`src/rtl/fnd_scan_ctrl.sv`:
```
`default_nettype none
// ============================================================================
//  Module   : fnd_scan_ctrl
//  Function : 4-digit multiplexed 7-segment scan driver for a stopwatch.
//             It shows sec:msec or hour:min from a per-frame snapshot.
//  Revision : 1.0  initial release
// ============================================================================
module fnd_scan_ctrl #(
    parameter int SCAN_DIV = 100_000
) (
    input  logic       clk,
    input  logic       rst,
    input  logic       disp_mode,
    input  logic [6:0] msec,
    input  logic [5:0] sec,
    input  logic [5:0] min,
    input  logic [4:0] hour,
    output logic [3:0] fnd_com,
    output logic [7:0] fnd_data
);

    localparam int                 c_CNT_W    = $clog2(SCAN_DIV);
    localparam logic [c_CNT_W-1:0] c_TICK_MAX = c_CNT_W'(SCAN_DIV - 1);

    logic [c_CNT_W-1:0] r_tick_cnt;
    logic [1:0]         r_digit;
    logic               r_snap_mode;
    logic [6:0]         r_snap_msec;
    logic [5:0]         r_snap_sec;
    logic [5:0]         r_snap_min;
    logic [4:0]         r_snap_hour;

    logic               w_tick;
    logic               w_frame_end;
    logic [6:0]         w_hi_val;
    logic [6:0]         w_lo_val;
    logic [3:0]         w_digit_val;
    logic               w_dp_n;

    function automatic logic [3:0] ones_of(input logic [6:0] v);
        return 4'(v % 7'd10);
    endfunction

    function automatic logic [3:0] tens_of(input logic [6:0] v);
        return 4'((v / 7'd10) % 7'd10);
    endfunction

    // Segment pattern g..a, active low
    function automatic logic [6:0] seg_code(input logic [3:0] d);
        logic [6:0] s;
        case (d)
            4'd0:    s = 7'h40;
            4'd1:    s = 7'h79;
            4'd2:    s = 7'h24;
            4'd3:    s = 7'h30;
            4'd4:    s = 7'h19;
            4'd5:    s = 7'h12;
            4'd6:    s = 7'h02;
            4'd7:    s = 7'h78;
            4'd8:    s = 7'h00;
            4'd9:    s = 7'h10;
            default: s = 7'h7F;
        endcase
        return s;
    endfunction

    assign w_tick      = (r_tick_cnt == c_TICK_MAX);
    assign w_frame_end = w_tick && (r_digit == 2'd3);

    always_ff @(posedge clk) begin
        if (rst) begin
            r_tick_cnt <= '0;
            r_digit    <= 2'd0;
        end else begin
            r_tick_cnt <= w_tick ? '0 : r_tick_cnt + c_CNT_W'(1);
            if (w_tick) begin
                r_digit <= r_digit + 2'd1;
            end
        end
    end

    // Inputs are captured once per frame so a frame never mixes old and new values
    always_ff @(posedge clk) begin
        if (rst) begin
            r_snap_mode <= 1'b0;
            r_snap_msec <= '0;
            r_snap_sec  <= '0;
            r_snap_min  <= '0;
            r_snap_hour <= '0;
        end else if (w_frame_end) begin
            r_snap_mode <= disp_mode;
            r_snap_msec <= msec;
            r_snap_sec  <= sec;
            r_snap_min  <= min;
            r_snap_hour <= hour;
        end
    end

    always_comb begin
        w_hi_val    = r_snap_mode ? {2'b00, r_snap_hour} : {1'b0, r_snap_sec};
        w_lo_val    = r_snap_mode ? {1'b0, r_snap_min}   : r_snap_msec;
        w_digit_val = 4'd0;
        case (r_digit)
            2'd0:    w_digit_val = ones_of(w_lo_val);
            2'd1:    w_digit_val = tens_of(w_lo_val);
            2'd2:    w_digit_val = ones_of(w_hi_val);
            default: w_digit_val = tens_of(w_hi_val);
        endcase
        w_dp_n = !((r_digit == 2'd2) && (r_snap_msec < 7'd50));
    end

    always_ff @(posedge clk) begin
        if (rst) begin
            fnd_com  <= 4'b1111;
            fnd_data <= 8'hFF;
        end else begin
            fnd_com  <= ~(4'b0001 << r_digit);
            fnd_data <= {w_dp_n, seg_code(w_digit_val)};
        end
    end

endmodule
`default_nettype wire

```
`config.mk`:
```
export PLATFORM = asap7
export DESIGN_NAME = fnd_scan_ctrl
export DESIGN_NICKNAME = d
export VERILOG_FILES = /design/src/rtl/fnd_scan_ctrl.sv
export SDC_FILE = /design/constraint.sdc
export NUM_CORES = 1
export LEC_CHECK = 0
export BUFFER_PORTS_ARGS = -buffer_cell BUFx2_ASAP7_75t_R
export CAP_MARGIN = 20
export CORE_UTILIZATION = 25
export CORNER = WC
export CTS_CLUSTER_DIAMETER = 50
export DETAILED_ROUTE_END_ITERATION = 6
export PLACE_DENSITY_LB_ADDON = 0.12
export SYNTH_ARGS = -nofsm -noshare
export SYNTH_HDL_FRONTEND = slang
export SYNTH_SLANG_ARGS = --single-unit
```
`constraint.sdc`:
```
# times in ps, capacitances in fF
create_clock -name clk -period 1035 [get_ports clk]
set_input_delay 155.25 -clock clk [delete_from_list [all_inputs] [get_ports clk]]
set_output_delay 155.25 -clock clk [all_outputs]
set_load 5 [all_outputs]
```
==> impl_metrics.env, run 1 <==
export IMPL_finalNetCount=425
export IMPL_ys_types=39
export IMPL_cp_required_ps=1106
export IMPL_power_frac_comb=0.053
export IMPL_place_gp_congestion=0.5497
export IMPL_drt_pre_antenna_iters=6
export IMPL_synth_comb_area_leader="simple AND/OR/NAND/NOR gates"
export IMPL_dieArea_um2=256.7
export IMPL_synth_xor_area_frac=0.02670
export IMPL_p_sw_frac=0.2326
export IMPL_synthAdderAreaFrac=0.005340
export IMPL_rows=51
export IMPL_p_int_mw=0.06820
export IMPL_cts_resized=0
export IMPL_grt_first_pass_wirelength_mm=1.566
export IMPL_vias=3291
export IMPL_insertion_delay_ps=92
export IMPL_grt_ovfl_total=0
export IMPL_ant_nets=0
export IMPL_avgSynthCellArea_um2=0.1238
export IMPL_layout_area_overhead_vs_synth_pct=7.802
export IMPL_drt_wl_total_um=988
export IMPL_grt_max_degree=52
export IMPL_dpl_cell_area_um2=51.58
export IMPL_cts_max_level=2
export IMPL_finalSetupViolCount=0
export IMPL_drc=0
export IMPL_synth_seq_area_share=0.3322
export IMPL_layout_common_cells="DFFHQNx1, NAND2x1, BUFx2, OA211x2, INVx1"
export IMPL_antenna_cells=0
export IMPL_cts_buffers=5
export IMPL_post_route_period_util=0.7512
export IMPL_worst_pin_slew_ps=246.4
export IMPL_hold_viol=0
export IMPL_power_leakage_nw=723.7
export IMPL_finalClockSkew_ps=7.819
export IMPL_rsz0062_at_grt="no"
export IMPL_power_density_nw_per_um2=1695
export IMPL_max_freq_mhz=1286
export IMPL_power_switching_mw=0.02089
export IMPL_top_usage_layer="M2"
export IMPL_maxSlewViolCount=0
export IMPL_detail_route_iter0_violations=70
export IMPL_cp_end_kind="register"
export IMPL_peakVddDrop_mv=0.5723
export IMPL_grt_usage=0.04720
export IMPL_use_m3=0.09059
export IMPL_fill_cells=893
export IMPL_hp_class="reg -> reg"
export IMPL_start_util=0.2552
export IMPL_avgViaCountPerCell=6.569
export IMPL_slew_headroom=0.2299
export IMPL_hold_ws_ps=99.53
export IMPL_synthArstFlopShare=0
export IMPL_crit_type="reg -> reg"
export IMPL_cts_tree="done"
export IMPL_synth_top_area_frac=0.3322
export IMPL_grt_pass1_vias=3090
export IMPL_cts_hold_buf=0
export IMPL_cts_sinks=56
export IMPL_m2_usage=0.1105
export IMPL_cts_clk_slew_worst_paths_ps=51
export IMPL_routedWlPerCell_um=1.972
export IMPL_core_area_um2=192.6
export IMPL_max_cap_violations=0
export IMPL_finalWorstPathRequiredPeriod_ps=777.5
export IMPL_worst_setup_path_start_kind="register"
export IMPL_cts_root_buf="BUFx4"
export IMPL_post_cts_setup_buffers=0
export IMPL_status="complete, no violations"
export IMPL_crit_fanout=17
export IMPL_die_h_um=16.02
export IMPL_synthFlopType="DFFHQNx1"
export IMPL_use_m4=0.01437
export IMPL_drive_gt1_frac=0.3709
export IMPL_fp_dieW_um=16.02
export IMPL_final_area_um2=52.98
export IMPL_synth_compound_area_frac=0.2622
export IMPL_dpl_hpwl_um=739.1
export IMPL_ios=39
export IMPL_yosys_area_share_simple=0.2744
export IMPL_yosysTopAreaCell="DFFHQNx1"
export IMPL_final_common_cell="DFFHQNx1"
export IMPL_clockPowerShare=0.382
export IMPL_syn_area_um2=49.15
export IMPL_fin_setup_tns_ps=0
export IMPL_worstPathArrival_ps=848
export IMPL_yosysWarnings=1
export IMPL_synth_cells=397
export IMPL_power_frac_seq=0.565
export IMPL_clockBufferDepth=2
export IMPL_synth_nets=424
export IMPL_ys_top_cells_by_area="DFFHQNx1, NAND2x1, OA211x2"
export IMPL_io_buffers=38
export IMPL_ys_ff_latch=56
## state kept, by name, indices dropped and copies added (netlist names)
name	count
r_snap_hour	5
r_tick_cnt	17
r_digit	2
r_snap_msec	7
r_snap_mode	1
fnd_com	4
r_snap_min	6
r_snap_sec	6
fnd_data	8
## kinds of logic after synthesis
logic type | after synthesis
xor gates and xnor gates | 8
buffers and inverters | 77
AOI/OAI and AO/OA | 105
adders and majority gates | 2
DFF | 56
and+or+nand+nor | 149
## per-stage QoR
stage | instances | setup WS, ps | power (mW) | util
floorplan | 397 | 388.1 | 0.05595 | -
global placement | 493 | 281.8 | 0.05776 | 0.2678
detailed placement | 493 | 266.2 | 0.05775 | 0.2678
CTS | 501 | 257.7 | 0.09127 | 0.2751
global route | 501 | 220.5 | 0.09296 | 0.2751
finish | 501 | 257.5 | 0.08982 | 0.2751
## routing by layer
| metal | share of wire | vias up | wire [um] |
|---|---|---|---|
| M1 | - | 1358 | - |
| M7 | 0 | - | 0 |
| M5 | 0.026 | 0 | 26 |
| M2 | 0.45 | 1805 | 440 |
| M6 | 0 | 0 | 0 |
| M3 | 0.47 | 106 | 467 |
| M4 | 0.055 | 22 | 54 |
## worst max-delay path: stages (launching register included)
cell and delay (ps):
DFFHQNx1 167, INVx1 102, NAND2x1 79, AO211x2 79, AND4x1 57, AO22x1 57
AO211x2 45, AO22x1 44, OA21x2 52, AND3x1 41, OA21x2 31
## layout make-up
class                      instances  area, um^2  area share
timing repair buffer              41       3.003     0.05669
clock inverter                     2      0.4520    0.008531
clock buffer                       6      0.9477     0.01789
sequential                        56       16.33      0.3082
tap                              102       2.974     0.05614
inverter                          30       1.327     0.02504
multi-input combinational        264       27.95      0.5275
## power groups by stage
stage	sequential (mW)	combinational [mW]	clock, mW
finish	0.0508	0.00472	0.0343
detailed placement	0.0530	0.00479	0
CTS	0.0508	0.00480	0.0357
global placement	0.0530	0.00481	0
global route	0.0508	0.00497	0.0372
floorplan	0.0529	0.00302	0
## cell usage after synthesis, drive strengths merged, types with 4 or more instances
| library cell | number |
|---|---|
| DFFHQN | 56 |
| NAND2 | 51 |
| BUF | 47 |
| AO21 | 18 |
| AO221 | 4 |
| AO211 | 4 |
| OR4 | 5 |
| OR2 | 8 |
| OAI21 | 13 |
| AND3 | 25 |
| AND4 | 6 |
| XNOR2 | 6 |
| AND2 | 24 |
| OA211 | 32 |
| INV | 30 |
| AOI21 | 4 |
| OA21 | 15 |
| NOR2 | 7 |
| OR3 | 17 |
## path summary, 6_finish.rpt
path	start	endpoint	slack, ps	cells after the start
setup / recovery	r_digit[0]	fnd_data[3]	258	10
hold / removal	r_tick_cnt[4]	r_tick_cnt[4]	100	2
setup reg to reg	r_digit[0]	fnd_data[3]	258	10
hold reg to reg	r_tick_cnt[4]	r_tick_cnt[4]	100	2
(Power assumes the default switching activity.)
==> run 2, diff against run 1 <==
- clock period: 1035 -> 650 ps (I/O delays scaled with it)
==> impl_metrics.env, run 2 (synthesized netlist as in run 1, its figures left out) <==
export IMPL_vias=3321
export IMPL_core_area_um2=192.6
export IMPL_finalNetCount=446
export IMPL_post_cts_setup_buffers=0
export IMPL_slew_headroom=0.5005
export IMPL_rr_startpoint="r_snap_mode"
export IMPL_post_route_period_util=0.9595
export IMPL_cts_buffers=5
export IMPL_grt_pass1_vias=3213
export IMPL_drive_gt1_frac=0.4095
export IMPL_hold_viol=0
export IMPL_worst_setup_path_start_kind="register"
export IMPL_fin_setup_tns_ps=0
export IMPL_cts_hold_buf=0
export IMPL_use_m4=0.01542
export IMPL_fp_dieW_um=16.02
export IMPL_r2r_setup_slack_ps=26
export IMPL_io_buffers=38
export IMPL_crit_fanout=9
export IMPL_drt_pre_antenna_iters=3
export IMPL_crit_type="reg -> reg"
export IMPL_power_leakage_nw=777.0
export IMPL_crit_chain="INVx2 -> BUFx3 -> AO211x2 -> AND3x1 -> AO21x1 -> AOI211x1 -> NOR2x1 -> XNOR2x2 -> OA21x2 -> OR3x1 -> NAND2x1"
export IMPL_hold_end="fnd_data[0]"
export IMPL_place_gp_congestion=0.5382
export IMPL_critical_path_slowest_cell="DFFHQNx1"
export IMPL_largest_reg_flops=17
export IMPL_ant_nets=0
export IMPL_grt_usage=0.04656
export IMPL_cp_required_ps=717
export IMPL_cts_sinks=56
export IMPL_rows=51
export IMPL_cts_clk_slew_worst_paths_ps=48
export IMPL_hp_class="in -> reg"
export IMPL_avgViaCountPerCell=6.362
export IMPL_largest_register="r_tick_cnt"
export IMPL_hold_ws_ps=46.58
export IMPL_cts_max_level=2
export IMPL_status="complete, no violations"
export IMPL_hold_path_depth=2
export IMPL_dpl_hpwl_um=750.7
export IMPL_peakVddDrop_mv=0.9016
export IMPL_grt_ovfl_total=0
export IMPL_power_density_nw_per_um2=2596
export IMPL_cts_resized=0
export IMPL_maxSlewViolCount=0
export IMPL_clockBufferDepth=2
export IMPL_hp_start="rst"
export IMPL_layout_common_cells="DFFHQNx1, BUFx2, NAND2x1, OA211x2, INVx1"
export IMPL_top_usage_layer="M2"
export IMPL_finalWorstPathRequiredPeriod_ps=623.7
export IMPL_start_util=0.2552
export IMPL_cts_tree="done"
export IMPL_cp_end_kind="register"
export IMPL_drt_wl_total_um=957
export IMPL_worst_pin_slew_ps=159.8
export IMPL_max_cap_violations=0
export IMPL_worstPathArrival_ps=691
export IMPL_fill_cells=901
export IMPL_ios=39
export IMPL_detail_route_iter0_violations=63
export IMPL_finalSetupViolCount=0
export IMPL_routedWlPerCell_um=1.833
export IMPL_dieArea_um2=256.7
export IMPL_finalClockSkew_ps=8.729
export IMPL_grt_first_pass_wirelength_mm=1.558
export IMPL_reg_top3="r_tick_cnt x17, fnd_data x8, r_snap_msec x7"
export IMPL_slowest_delay_ps=100
export IMPL_die_h_um=16.02
export IMPL_insertion_delay_ps=92
export IMPL_rr_worst_depth=11
export IMPL_use_m3=0.08827
export IMPL_max_freq_mhz=1603
export IMPL_antenna_cells=0
export IMPL_rr_endpoint="fnd_data[2]"
export IMPL_rsz0062_at_grt="no"
export IMPL_m2_usage=0.1082
export IMPL_layout_area_overhead_vs_synth_pct=11.69
export IMPL_cts_root_buf="BUFx4"
export IMPL_grt_max_degree=40
export IMPL_drc=0
==> run 2: cell count changes in the layout (fill, tap and decap cells not counted), sizes merged <==
cell  previous run  this run
BUF             47        69
INV             31        30
==> run 2: how the worst max path moves through the flow <==
| stage | start | end | cells after the start | slack (ps) |
|---|---|---|---|---|
| CTS | r_snap_mode | fnd_data[2] | 11 | 5 |
| global route | r_digit[1] | fnd_data[3] | 11 | 4 |
| detailed placement | r_snap_mode | fnd_data[2] | 11 | 13 |
| floorplan | r_tick_cnt[0] | r_tick_cnt[16] | 10 | 3 |
| global placement | r_digit[1] | fnd_data[3] | 12 | 21 |
| finish | r_snap_mode | fnd_data[2] | 11 | 26 |
==> run 2: stage by stage <==
step | util | area, um^2 | setup WS, ps | instances | power, mW
2_1_floorplan | - | 49.15 | 3.116 | 397 | 0.08864
3_3_place_gp | 0.2773 | 53.41 | 21.14 | 514 | 0.09170
3_5_place_dp | 0.2773 | 53.41 | 12.91 | 514 | 0.09167
4_1_cts | 0.2847 | 54.82 | 5.077 | 522 | 0.1443
5_1_grt | 0.2850 | 54.89 | 3.892 | 522 | 0.1472
6_report | 0.2850 | 54.89 | 26.33 | 522 | 0.1425
==> run 2: final cells by class <==
| cell class | instances | area (um^2) | share of cell area |
|---|---|---|---|
| Clock buffer | 7 | 1.064 | 0.01939 |
| Timing Repair Buffer | 62 | 4.841 | 0.08818 |
| Sequential cell | 56 | 16.33 | 0.2975 |
| Inverter | 30 | 1.356 | 0.02470 |
| Tap cell | 102 | 2.974 | 0.05418 |
| Clock inverter | 1 | 0.3499 | 0.006375 |
| Multi-Input combinational cell | 264 | 27.98 | 0.5097 |
==> run 2: per-layer routing <==
| metal | routed length (um) | up-vias |
|---|---|---|
| M1 | - | 1399 |
| M2 | 435 | 1792 |
| M3 | 438 | 107 |
| M4 | 54 | 23 |
| M5 | 29 | 0 |
| M6 | 0 | 0 |
| M7 | 0 | - |
==> run 2: worst max-delay path: cells and delay by family (launching register included) <==
kind                   cells  cell delay [ps]
buffers and inverters      2               89
XOR/XNOR                   1               65
flip-flops                 1              100
AO/OA/AOI/OAI              4              177
AND/OR/NAND/NOR            4              168
==> run 2: power by group <==
group | internal [mW] | total, mW | leakage (nW) | switching (mW)
clock | 0.0265 | 0.0545 | 22.4 | 0.0280
combinational | 0.00341 | 0.00737 | 605 | 0.00336
sequential | 0.0801 | 0.0807 | 150 | 0.000421
total | 0.110 | 0.143 | 777 | 0.0318
==> run 3, diff against run 2 <==
- BUFFER_PORTS_ARGS: -buffer_cell BUFx2_ASAP7_75t_R -> -buffer_cell BUFx4_ASAP7_75t_R
==> impl_metrics.env, run 3 (synthesized netlist as in run 1, its figures left out) <==
export IMPL_avgViaCountPerCell=6.380
export IMPL_drt_pre_antenna_iters=2
export IMPL_crit_chain="BUFx5 -> AND2x2 -> OA211x2 -> OA21x2 -> AND3x1 -> AOI211x1 -> AO211x2 -> AO22x1 -> OA21x2 -> AND3x1 -> OA21x2"
export IMPL_worst_setup_path_start_kind="register"
export IMPL_hold_viol=0
export IMPL_final_common_cell="DFFHQNx1"
export IMPL_dieArea_um2=256.7
export IMPL_rows=51
export IMPL_hp_start="rst"
export IMPL_pre_cts_slack_ps=26.16
export IMPL_worst_pin_slew_ps=161.8
export IMPL_slowest_delay_ps=89
export IMPL_slew_headroom=0.4943
export IMPL_vias=3337
export IMPL_grt_pass1_vias=3145
export IMPL_grt_usage=0.04793
export IMPL_layout_common_cells="DFFHQNx1, NAND2x1, BUFx4, OA211x2, INVx1"
export IMPL_drc=0
export IMPL_clockPowerShare=0.290
export IMPL_finalNetCount=449
export IMPL_maxSlewViolCount=0
export IMPL_fp_dieW_um=16.02
export IMPL_rr_worst_depth=11
export IMPL_largest_register="r_tick_cnt"
export IMPL_dpl_hpwl_um=773.4
export IMPL_antenna_cells=0
export IMPL_fin_setup_tns_ps=0
export IMPL_insertion_delay_ps=88
export IMPL_drt_wl_total_mm=1.001
export IMPL_power_density_nw_per_um2=2286
export IMPL_crit_type="reg -> reg"
export IMPL_status="complete, no violations"
export IMPL_path_delay_family="compound AO/OA/AOI/OAI gates"
export IMPL_crit_buf_inv=1
export IMPL_core_area_um2=192.6
export IMPL_routedWlPerCell_um=1.914
export IMPL_max_freq_mhz=1598
export IMPL_cp_end_kind="register"
export IMPL_max_cap_violations=0
export IMPL_critPathMostFrequentCell="OA21x2"
export IMPL_final_setup_worst_slack_ps=24.39
export IMPL_finalWorstPathRequiredPeriod_ps=625.6
export IMPL_hold_ws_ps=51.06
export IMPL_cts_clk_slew_worst_paths_ps=47
export IMPL_peakVddDrop_mv=0.9189
export IMPL_io_buffers=38
export IMPL_drive_gt1_frac=0.4086
export IMPL_hold_path_depth=2
export IMPL_crit_fanout=20
export IMPL_cp_required_ps=719
export IMPL_place_gp_congestion=0.5448
export IMPL_hold_end="fnd_data[0]"
export IMPL_critical_path_slowest_cell="DFFHQNx1"
export IMPL_p_int_mw=0.09671
export IMPL_finalClockSkew_ps=6.643
export IMPL_power_leakage_nw=793.5
export IMPL_reg_top3="r_tick_cnt x17, fnd_data x8, r_snap_msec x7"
export IMPL_worstPathArrival_ps=694
export IMPL_grt_max_degree=47
export IMPL_power_mw=0.1264
export IMPL_die_h_um=16.02
export IMPL_detail_route_iter0_violations=52
export IMPL_clockBufferDepth=2
export IMPL_cts_sinks=56
export IMPL_cts_tree="done"
export IMPL_power_switching_mw=0.02889
export IMPL_finalSetupViolCount=0
export IMPL_largest_reg_flops=17
export IMPL_r2r_setup_slack_ps=24
export IMPL_cts_max_level=2
export IMPL_layout_area_overhead_vs_synth_pct=12.49
export IMPL_grt_first_pass_wirelength_mm=1.593
export IMPL_ant_nets=0
export IMPL_cts_root_buf="BUFx4"
export IMPL_cts_buffers=5
export IMPL_rr_endpoint="fnd_data[3]"
export IMPL_hp_class="in -> reg"
export IMPL_p_sw_frac=0.2286
export IMPL_start_util=0.2552
export IMPL_grt_ovfl_total=0
export IMPL_post_route_period_util=0.9625
export IMPL_ios=39
export IMPL_rr_startpoint="r_snap_mode"
export IMPL_power_frac_seq=0.637
export IMPL_power_frac_comb=0.073
-- run 3: metrics by stage --
stage,util,instance area (um^2),cells
after floorplan,-,49.15,397
after global placement,0.2837,54.65,517
after detailed placement,0.2837,54.65,517
after CTS,0.2868,55.23,523
after global routing,0.2871,55.29,523
final,0.2871,55.29,523
-- run 3: how the worst max path moves through the flow --
stage	from	endpoint	slack (ps)	depth (start not counted)
final	r_snap_mode	fnd_data[3]	24	11
after global routing	r_snap_mode	fnd_data[3]	-1	12
after CTS	r_snap_mode	fnd_data[3]	18	11
after detailed placement	r_snap_mode	fnd_data[3]	26	11
after global placement	r_snap_mode	fnd_data[3]	23	11
after floorplan	r_tick_cnt[0]	r_tick_cnt[16]	3	10
-- run 3: repair_timing --
item                                    CTS  global route
endpoints found under the setup margin    0             3
gates resized for setup                   0             4
setup buffers                             0             0
hold buffers                              0             0
hold endpoints to repair                  0             0
-- run 3: metal layers --
layer | global-route usage | vias to the layer above | wire length, um
M1 | - | 1403 | -
M2 | 0.1110 | 1794 | 443
M3 | 0.09036 | 117 | 461
M4 | 0.01769 | 23 | 66
M5 | 0.01475 | 0 | 29
M6 | 0 | 0 | 0
M7 | 0 | - | 0
-- run 3: area by class of cell --
type,count,area [um^2]
tap,102,2.974
multi-input combinational,264,27.98
clock inverter,1,0.07290
clock buffer,5,0.5103
fill,917,137.3
sequential,56,16.33
timing repair buffer,65,6.094
inverter,30,1.327
-- run 3: worst reg2reg max path: cells and delay by family (launching register included) --
kind	cells	stage delay, ps
AOI/OAI and AO/OA	7	342
and+or+nand+nor	3	118
DFF	1	89
buffers and inverters	1	57
-- run 3: power by group through the flow --
stage	sequential [mW]	clock [mW]	combinational (mW)
after global routing	0.0806	0.0414	0.00962
final	0.0806	0.0366	0.00920
after global placement	0.0841	0	0.00935
after detailed placement	0.0841	0	0.00932
after floorplan	0.0842	0	0.00446
after CTS	0.0806	0.0386	0.00934
